==> src/rtl/tick_timer_pkg.sv <==
// tick_timer_pkg: shared state encoding and widths for tick_timer.
package tick_timer_pkg;
    typedef enum logic [1:0] {
        IDLE  = 2'b00,
        RUN   = 2'b01,
        PAUSE = 2'b10,
        DONE  = 2'b11
    } state_t;
    localparam int EXPIRE_CNT_W = 8;
endpackage

==> src/rtl/tick_timer.sv <==
// tick_timer: tick-driven countdown timer with one-shot/periodic modes and pause/resume.
// Optional saturating expiry counter output enabled by TICK_TIMER_EXPIRE_CNT_EN.
module tick_timer
    import tick_timer_pkg::*;
#(
    parameter int WIDTH = 16
) (
    input  logic                    clk,
    input  logic                    reset_n,
    input  logic                    tick,
    input  logic                    start,
    input  logic                    stop,
    input  logic                    clear,
    input  logic                    periodic,
    input  logic [WIDTH-1:0]        load_value,
    output logic [WIDTH-1:0]        count,
    output logic                    running,
    output logic                    expired,
`ifdef TICK_TIMER_EXPIRE_CNT_EN
    output logic [EXPIRE_CNT_W-1:0] expire_cnt,
`endif
    output state_t                  state
);
    state_t           state_n;
    logic [WIDTH-1:0] count_n, reload_q, reload_n;
    logic             periodic_q, periodic_n, expired_n;

    always_comb begin
        state_n    = state;
        count_n    = count;
        reload_n   = reload_q;
        periodic_n = periodic_q;
        expired_n  = 1'b0;
        if (clear) begin
            state_n = IDLE;
            count_n = '0;
        end else begin
            case (state)
                IDLE, DONE: begin
                    count_n = '0;
                    if (!stop && start) begin
                        reload_n   = load_value;
                        periodic_n = periodic;
                        count_n    = load_value;
                        // a zero load expires immediately without waiting for a tick
                        state_n    = (load_value == '0) ? DONE : RUN;
                        expired_n  = (load_value == '0);
                    end
                end
                RUN: begin
                    if (stop)
                        state_n = PAUSE;
                    else if (tick) begin
                        if (count > WIDTH'(1))
                            count_n = count - WIDTH'(1);
                        else begin
                            expired_n = 1'b1;
                            count_n   = periodic_q ? reload_q : '0;
                            state_n   = periodic_q ? RUN : DONE;
                        end
                    end
                end
                PAUSE: state_n = (!stop && start) ? RUN : PAUSE;
                default: begin
                    state_n = IDLE;
                    count_n = '0;
                end
            endcase
        end
    end

    always_ff @(posedge clk or negedge reset_n) begin
        if (!reset_n) begin
            state      <= IDLE;
            count      <= '0;
            reload_q   <= '0;
            periodic_q <= 1'b0;
            running    <= 1'b0;
            expired    <= 1'b0;
        end else begin
            state      <= state_n;
            count      <= count_n;
            reload_q   <= reload_n;
            periodic_q <= periodic_n;
            running    <= (state_n == RUN);
            expired    <= expired_n;
        end
    end

`ifdef TICK_TIMER_EXPIRE_CNT_EN
    always_ff @(posedge clk or negedge reset_n) begin
        if (!reset_n)
            expire_cnt <= '0;
        else if (clear)
            expire_cnt <= '0;
        else if (expired_n && expire_cnt != '1)
            expire_cnt <= expire_cnt + 1'b1;
    end
`endif
endmodule

==> config.mk <==
export PLATFORM = asap7
export DESIGN_NAME = tick_timer
export DESIGN_NICKNAME = d
export VERILOG_FILES = /design/src/rtl/tick_timer_pkg.sv /design/src/rtl/tick_timer.sv
export SDC_FILE = /design/constraint.sdc
export NUM_CORES = 1
export LEC_CHECK = 0
export BUFFER_PORTS_ARGS = -buffer_cell BUFx2_ASAP7_75t_R
export CAP_MARGIN = 15
export CORE_MARGIN = 2
export CORE_UTILIZATION = 45
export CORNER = BC
export DETAILED_ROUTE_END_ITERATION = 8
export GPL_ROUTABILITY_DRIVEN = 0
export GPL_TIMING_DRIVEN = 0
export PLACE_DENSITY = 0.67
export SYNTH_ARGS = -nofsm -noshare
export SYNTH_HDL_FRONTEND = slang
export SYNTH_SLANG_ARGS = --single-unit
==> constraint.sdc <==
# times in ps, capacitances in fF
create_clock -name clk -period 240 [get_ports clk]
set_clock_uncertainty 20 [all_clocks]
set_input_delay 12 -clock clk [delete_from_list [all_inputs] [get_ports clk]]
set_output_delay 12 -clock clk [all_outputs]
set_load 0.5 [all_outputs]
==> results of run 1 <==
-- critical path: cells and delay by family (launching register included) --
kind	cells	cell delay, ps
AO/OA/AOI/OAI	2	38
buffers and inverters	1	25
AND/OR/NAND/NOR	2	63
XOR/XNOR	1	24
flip-flops	1	61
-- stage by stage --
| stage | util, % | total power [mW] | setup slack (ps) | instances | cell area [um2] |
|---|---|---|---|---|---|
| after floorplan | - | 0.498 | 19.1 | 295 | 36.6 |
| after global placement | 55.0 | 0.553 | 9.76 | 401 | 41.6 |
| after detailed placement | 55.0 | 0.554 | 9.93 | 401 | 41.6 |
| after CTS | 62.3 | 0.764 | 5.16 | 472 | 47.1 |
| after global routing | 62.6 | 0.792 | 0.720 | 474 | 47.3 |
| final | 62.6 | 0.769 | 4.49 | 474 | 47.3 |
-- cell usage in the layout (no fill, tap or decap), drive strengths merged --
master     count
AND3          12
XOR2           1
OR3            1
OR4            4
AND2           8
AOI21          3
AND5           1
AO22           1
NOR2           5
INV           36
NAND3          1
OR2            1
AND4          15
AO221          9
DFFASRHQN     37
OAI21          7
AO21          30
XNOR2          9
NAND2         12
TIEHI         37
BUF          129
AO32          19
OA21          31
AO211          1
-- report_power, final --
group          switching [mW]  internal, mW
combinational           0.155         0.190
clock                  0.0798        0.0937
sequential             0.0263         0.223
total                   0.261         0.508
-- final timing paths --
| check | from | to | slack (ps) | cells past startpoint |
|---|---|---|---|---|
| min in group asynchronous | reset_n | count[4] | 4 | 4 |
| worst min register to register | reload_q[14] | reload_q[14] | 28 | 2 |
| worst min-delay path | load_value[8] | count[8] | 3 | 4 |
| worst max register to register | count[1] | count[14] | 4 | 6 |
| max in group asynchronous | reset_n | reload_q[11] | 166 | 4 |
| worst max-delay path | count[1] | count[14] | 4 | 6 |
-- repair_timing --
item / in CTS / in global routing
setup buffers: 0 / 2
resized for setup: 0 / 1
hold buffers: 63 / 0
hold endpoints to repair: 73 / 0
endpoints found under the setup margin: 0 / 4
-- metal layers --
layer | vias up | GRT usage, % | part of all wire, %
M7 | - | 0 | 0
M6 | 0 | 0 | 0
M5 | 2 | 1.96 | 4.0
M4 | 33 | 2.10 | 11
M3 | 221 | 13.7 | 48
M2 | 1705 | 16.5 | 37
M1 | 1202 | - | -
-- kinds of logic after synthesis --
family | after synthesis | share of synthesized area (%)
other | 1 | 0.125
and+or+nand+nor | 60 | 16.6
buffers and inverters | 50 | 7.78
AOI/OAI and AO/OA | 101 | 30.9
xor gates and xnor gates | 10 | 4.57
DFF | 37 | 40.0
-- flip-flops by register name, summed over array words and instances (netlist names) --
register and cells:
reload_q 16, count 16, expired 1, periodic_q 1
state 2, running 1
-- cell type report --
cell class / count / area share, %
flip-flops and latches: 37 / 29.7
repair buffers: 107 / 16.6
plain buffers: 14 / 2.44
clock buffers: 8 / 2.00
multi-input cells: 171 / 38.6
inverters: 36 / 3.36
well taps: 64 / 3.95
tie cells: 37 / 3.42
==> impl_results.md, run 1 <==
- Cell area after synthesis: between 30 and 40 um2
- Die W: 12.8 um
- Drt total wl: 956 um
- Pleak: 25.1 nW
- Cell with the most instances after synthesis: DFFASRHQNx1
- IR Drop Worst-Case VDD: 3.89 mV
- DP HPWL: about 700 um
- DR vias/cell: 6.67
- Vias: about 3200
- Async SR Flop Fraction: 100%
- Clock sinks: 37
- Critical Path AT: between 200 and 300 ps
- # nets final: around 430
- Hold Vio Cnt, Final: 0
- Wl on M2: 351 um
- Max FO, Critical Path: 10
- Number of global-route vias before repair: 2872
- PwrDens: ~16000 nW/um2
- Row count: 32
- Crit path kind: flop to flop
- Clk slew on worst S/H paths: 27 ps
- Min Hold Slack: 3.02 ps
- Synth area leaders: DFFASRHQNx1 40%, OA21x2 9.0%, AO21x1 7.5%
- TNS Setup: 0 ps
- Num ports: 43
- CTS tree: built
- Initial core utilization: 46.4%
- Remaining Overflow, GRT: 0
- CP endpoint kind: flop
- DRC viols: 0
- M3 WL post-DR: 458 um
- CP Data Required Time: 257 ps
- Count of cell types in the netlist: 28
- Multi-input logic area: around 18 um2
- CP Launch Type: flop
- Slowest CP cell: DFFASRHQNx1
- Initial DRT Pass Iterations: 5
- DRT iter0 DRCs: 160
- FILL cells: 446
- Setup-failing EPs final: 0
- Commonest cells post-synth: 37 x DFFASRHQNx1, 35 x INVx1, 31 x OA21x2
- Wire length per cell: between 2 and 2.5 um
- I/O Buffers: between 40 and 50
- Worst path cell trace: AND4x1 -> BUFx3 -> AND4x2 -> XNOR2x2 -> AO32x1 -> AO21x1
- H-tree Lvls: 2
- Status: finished, final reports clean
- Area grow syn2layout: 34.9%
- CP peak stage delay: around 60 ps
- Max-Slew Margin vs Limit: 60.5%
- Most common flop cell mapped by yosys: DFFASRHQNx1
- Seq/Total Area, Yosys: approximately two fifths
- MaxCap Viol Count: 0
- Clock latency on the worst-skew pair: between 30 and 40 ps
- Min cycle time layout: 236 ps
- Reg area: between 10 and 15 um2
- Tightest Pin Transition: ~130 ps
- Syn_area_per_cell: 0.135 um2
- Die area: 165 um2
- M4 WL post-DR: 108 um
- Largest net degree at the start of global routing: 38
- Crit share post-route: 98.1%
- CTS buffer count: 5
- HP Class: input pin to flop
- Max Clk Rate: 4250 MHz
- Max Root-Sink Buffers: 2
- RSZ-0062 raised after global routing: false
- First-pass GRT wire length: 1510 um
- Yosys reg bits: 37
- CTS root buffer: BUFx2
- Layout cell share with drive strength beyond 1: between 40% and 50%
- Ant diodes: 0
- Total track usage: between 7 and 8%
- Chip height: 12.8 um
- Yosys top cell area share: between 30% and 40%
- Syn Inst Count: 259
- Remaining antenna violation count: 0
- Pins Over Slew Limit: 0
- Core area: 75.6 um2
- Yosys warnings: 1
- Yosys top cell by area: DFFASRHQNx1
(Power assumes the default switching activity.)
==> run 2, diff against run 1 <==
--- a/config.mk
+++ b/config.mk
@@ -6,7 +6,6 @@
 export NUM_CORES = 1
 export LEC_CHECK = 0
 export BUFFER_PORTS_ARGS = -buffer_cell BUFx2_ASAP7_75t_R
-export CAP_MARGIN = 15
 export CORE_MARGIN = 2
 export CORE_UTILIZATION = 45
 export CORNER = BC
==> constraint.sdc (replaced) <==
# times in ps, capacitances in fF
create_clock -name clk -period 220 [get_ports clk]
set_clock_uncertainty 20 [all_clocks]
set_input_delay 11 -clock clk [delete_from_list [all_inputs] [get_ports clk]]
set_output_delay 11 -clock clk [all_outputs]
set_load 0.5 [all_outputs]
==> impl_results.md, run 2 (same netlist as run 1, synthesis figures left out) <==
- Wire length per cell: 2.02 um (about the same)
- Finished Layout Cells: 493 (was 474)
- # nets final: 451 (was 432)
- Number of global-route vias before repair: 2876 (was 2872)
- Largest regs: count: 16 flops, reload_q: 16 flops, state: 2 flops (unchanged)
- CP Data Required Time: 227 ps (was 257 ps)
- Clock latency on the worst-skew pair: 40 ps (about the same)
- Design Area, Final: 48.9 um2 (was 47.3 um2)
- TNS Setup: 0 ps (unchanged)
- Setup-failing EPs final: 0 (unchanged)
- Max-Slew Margin vs Limit: 63.7% (was 60.5%)
- Status: finished, final reports clean (unchanged)
- Critical Path AT: 226 ps (was 252 ps)
- Num ports: 43 (unchanged)
- Area grow syn2layout: 39.6% (was 34.9%)
- HP Class: input pin to flop (unchanged)
- PwrDens: 16700 nW/um2 (was 16300 nW/um2)
- Chip height: 12.8 um (unchanged)
- Tightest Pin Transition: 116 ps (was 126 ps)
- H-tree Lvls: 2 (unchanged)
- Min cycle time layout: 220 ps (was 236 ps)
- Post-layout util: 64.8% (was 62.6%)
- Largest net degree at the start of global routing: 38 (unchanged)
- DRC viols: 0 (unchanged)
- Max FO, Critical Path: 7 (was 10)
- Clock sinks: 37 (unchanged)
- CP Launch Type: flop (unchanged)
- RSZ-0062 raised after global routing: true (was false)
- Die area: 165 um2 (unchanged)
- CTS buffer count: 5 (unchanged)
- MaxCap Viol Count: 0 (unchanged)
- DRT iter0 DRCs: 103 (was 160)
- Hold Vio Cnt, Final: 0 (unchanged)
- Most frequent cells in the layout: 121 x BUFx2, 37 x DFFASRHQNx1, 37 x TIEHIx1 (was 119 x BUFx2, 37 x DFFASRHQNx1, 37 x TIEHIx1)
- Most common cell after layout, fill and taps aside: BUFx2 (unchanged)
- First-pass GRT wire length: 1510 um (about the same)
- CTS root buffer: BUFx2 (unchanged)
- Crit path kind: flop to flop (unchanged)
- Remaining Overflow, GRT: 0 (unchanged)
- Die W: 12.8 um (unchanged)
- I/O Buffers: 42 (unchanged)
- IR Drop Worst-Case VDD: 3.95 mV (was 3.89 mV)
- Initial core utilization: 46.4% (unchanged)
- Worst hold stages: 5 (was 4)
- # placed instances: 401 (unchanged)
- Clk slew on worst S/H paths: 27 ps (about the same)
- Pleak: 27.0 nW (was 25.1 nW)
- Remaining antenna violation count: 0 (unchanged)
- Max Root-Sink Buffers: 2 (unchanged)
- CTS tree: built (unchanged)
- Drt total wl: 994 um (was 956 um)
- Crit share post-route: 99.8% (was 98.1%)
- Area after DPL: 41.6 um2 (about the same)
- Pins Over Slew Limit: 0 (unchanged)
- FILL cells: 457 (was 446)
- Vias: 3295 (was 3163)
- Worst-case reg-to-reg path depth: 5 (was 6)
- Row count: 32 (unchanged)
- DR vias/cell: 6.68 (was 6.67)
- DP HPWL: 691 um (was 696 um)
- Initial DRT Pass Iterations: 4 (was 5)
- CP endpoint kind: flop (unchanged)
- Core area: 75.6 um2 (unchanged)
- Max Clk Rate: 4550 MHz (was 4250 MHz)
- Ant diodes: 0 (unchanged)
- Total track usage: 7.09% (was 7.05%)
- Pwr Total: 0.816 mW (was 0.769 mW)
- Layout cell share with drive strength beyond 1: 50.1% (was 47.3%)
[run 2: cell count changes in the layout (fill, tap and decap cells not counted), moves of 2 or more]
cell	delta
BUFx3	+15
BUFx2	+2
BUFx8	-2
INVx3	+2
[run 2: path summary, 6_finish.rpt]
path                                from      endpoint  slack, ps
min in group asynchronous        reset_n     count[15]          4
max in group asynchronous        reset_n       running        152
max                            count[11]      count[4]        0.4
max reg2reg                    count[11]      count[4]        0.4
min                        load_value[6]   reload_q[6]          2
min reg2reg                 reload_q[14]  reload_q[14]         27
[run 2: metrics by stage]
step           setup WS (ps)  hold WS, ps
6_report               0.360         2.04
5_1_grt                -2.50        0.460
4_1_cts                0.685       0.0728
3_5_place_dp           -8.10         7.73
3_3_place_gp           -7.16         7.39
2_1_floorplan           2.00        -25.9
[run 2: cell type report]
type	count	area [um2]	share of cell area, %
buffer	14	1.24	2.53
timing repair buffer	126	9.46	19.3
inverter	36	1.59	3.25
tap	64	1.87	3.81
sequential	37	14.0	28.7
multi-input combinational	171	18.4	37.6
clock buffer	6	0.598	1.22
clock inverter	2	0.146	0.298
tie	37	1.62	3.31
[run 2: metal layers]
layer  wire [um]  up-vias  track usage, %
M1             -     1240               -
M2           348     1770            15.7
M3           483      251            14.6
M4           129       34            2.22
M5            32        0            1.86
M6             0        0               0
M7             0        -               0
[run 2: worst max-delay path, stage by stage, from the launching register on]
cell and delay (ps):
DFFASRHQNx1 55, AND4x2 39, AND4x2 33, NAND2x1 23, OAI21x1 13, AO32x1 21
[run 2: power by group]
| part | switching, mW | leakage (nW) | internal (mW) |
|---|---|---|---|
| logic | 0.175 | 22.3 | 0.212 |
| clock network | 0.0930 | 0.544 | 0.0667 |
| registers | 0.0248 | 4.17 | 0.244 |
[run 2: repair_timing]
item	in CTS	in global routing
pin swaps	0	3
cloned	0	1
setup endpoints to repair	20	23
gates resized for setup	2	3
hold endpoints to repair	74	0
hold buffers	64	0
setup buffers	10	9
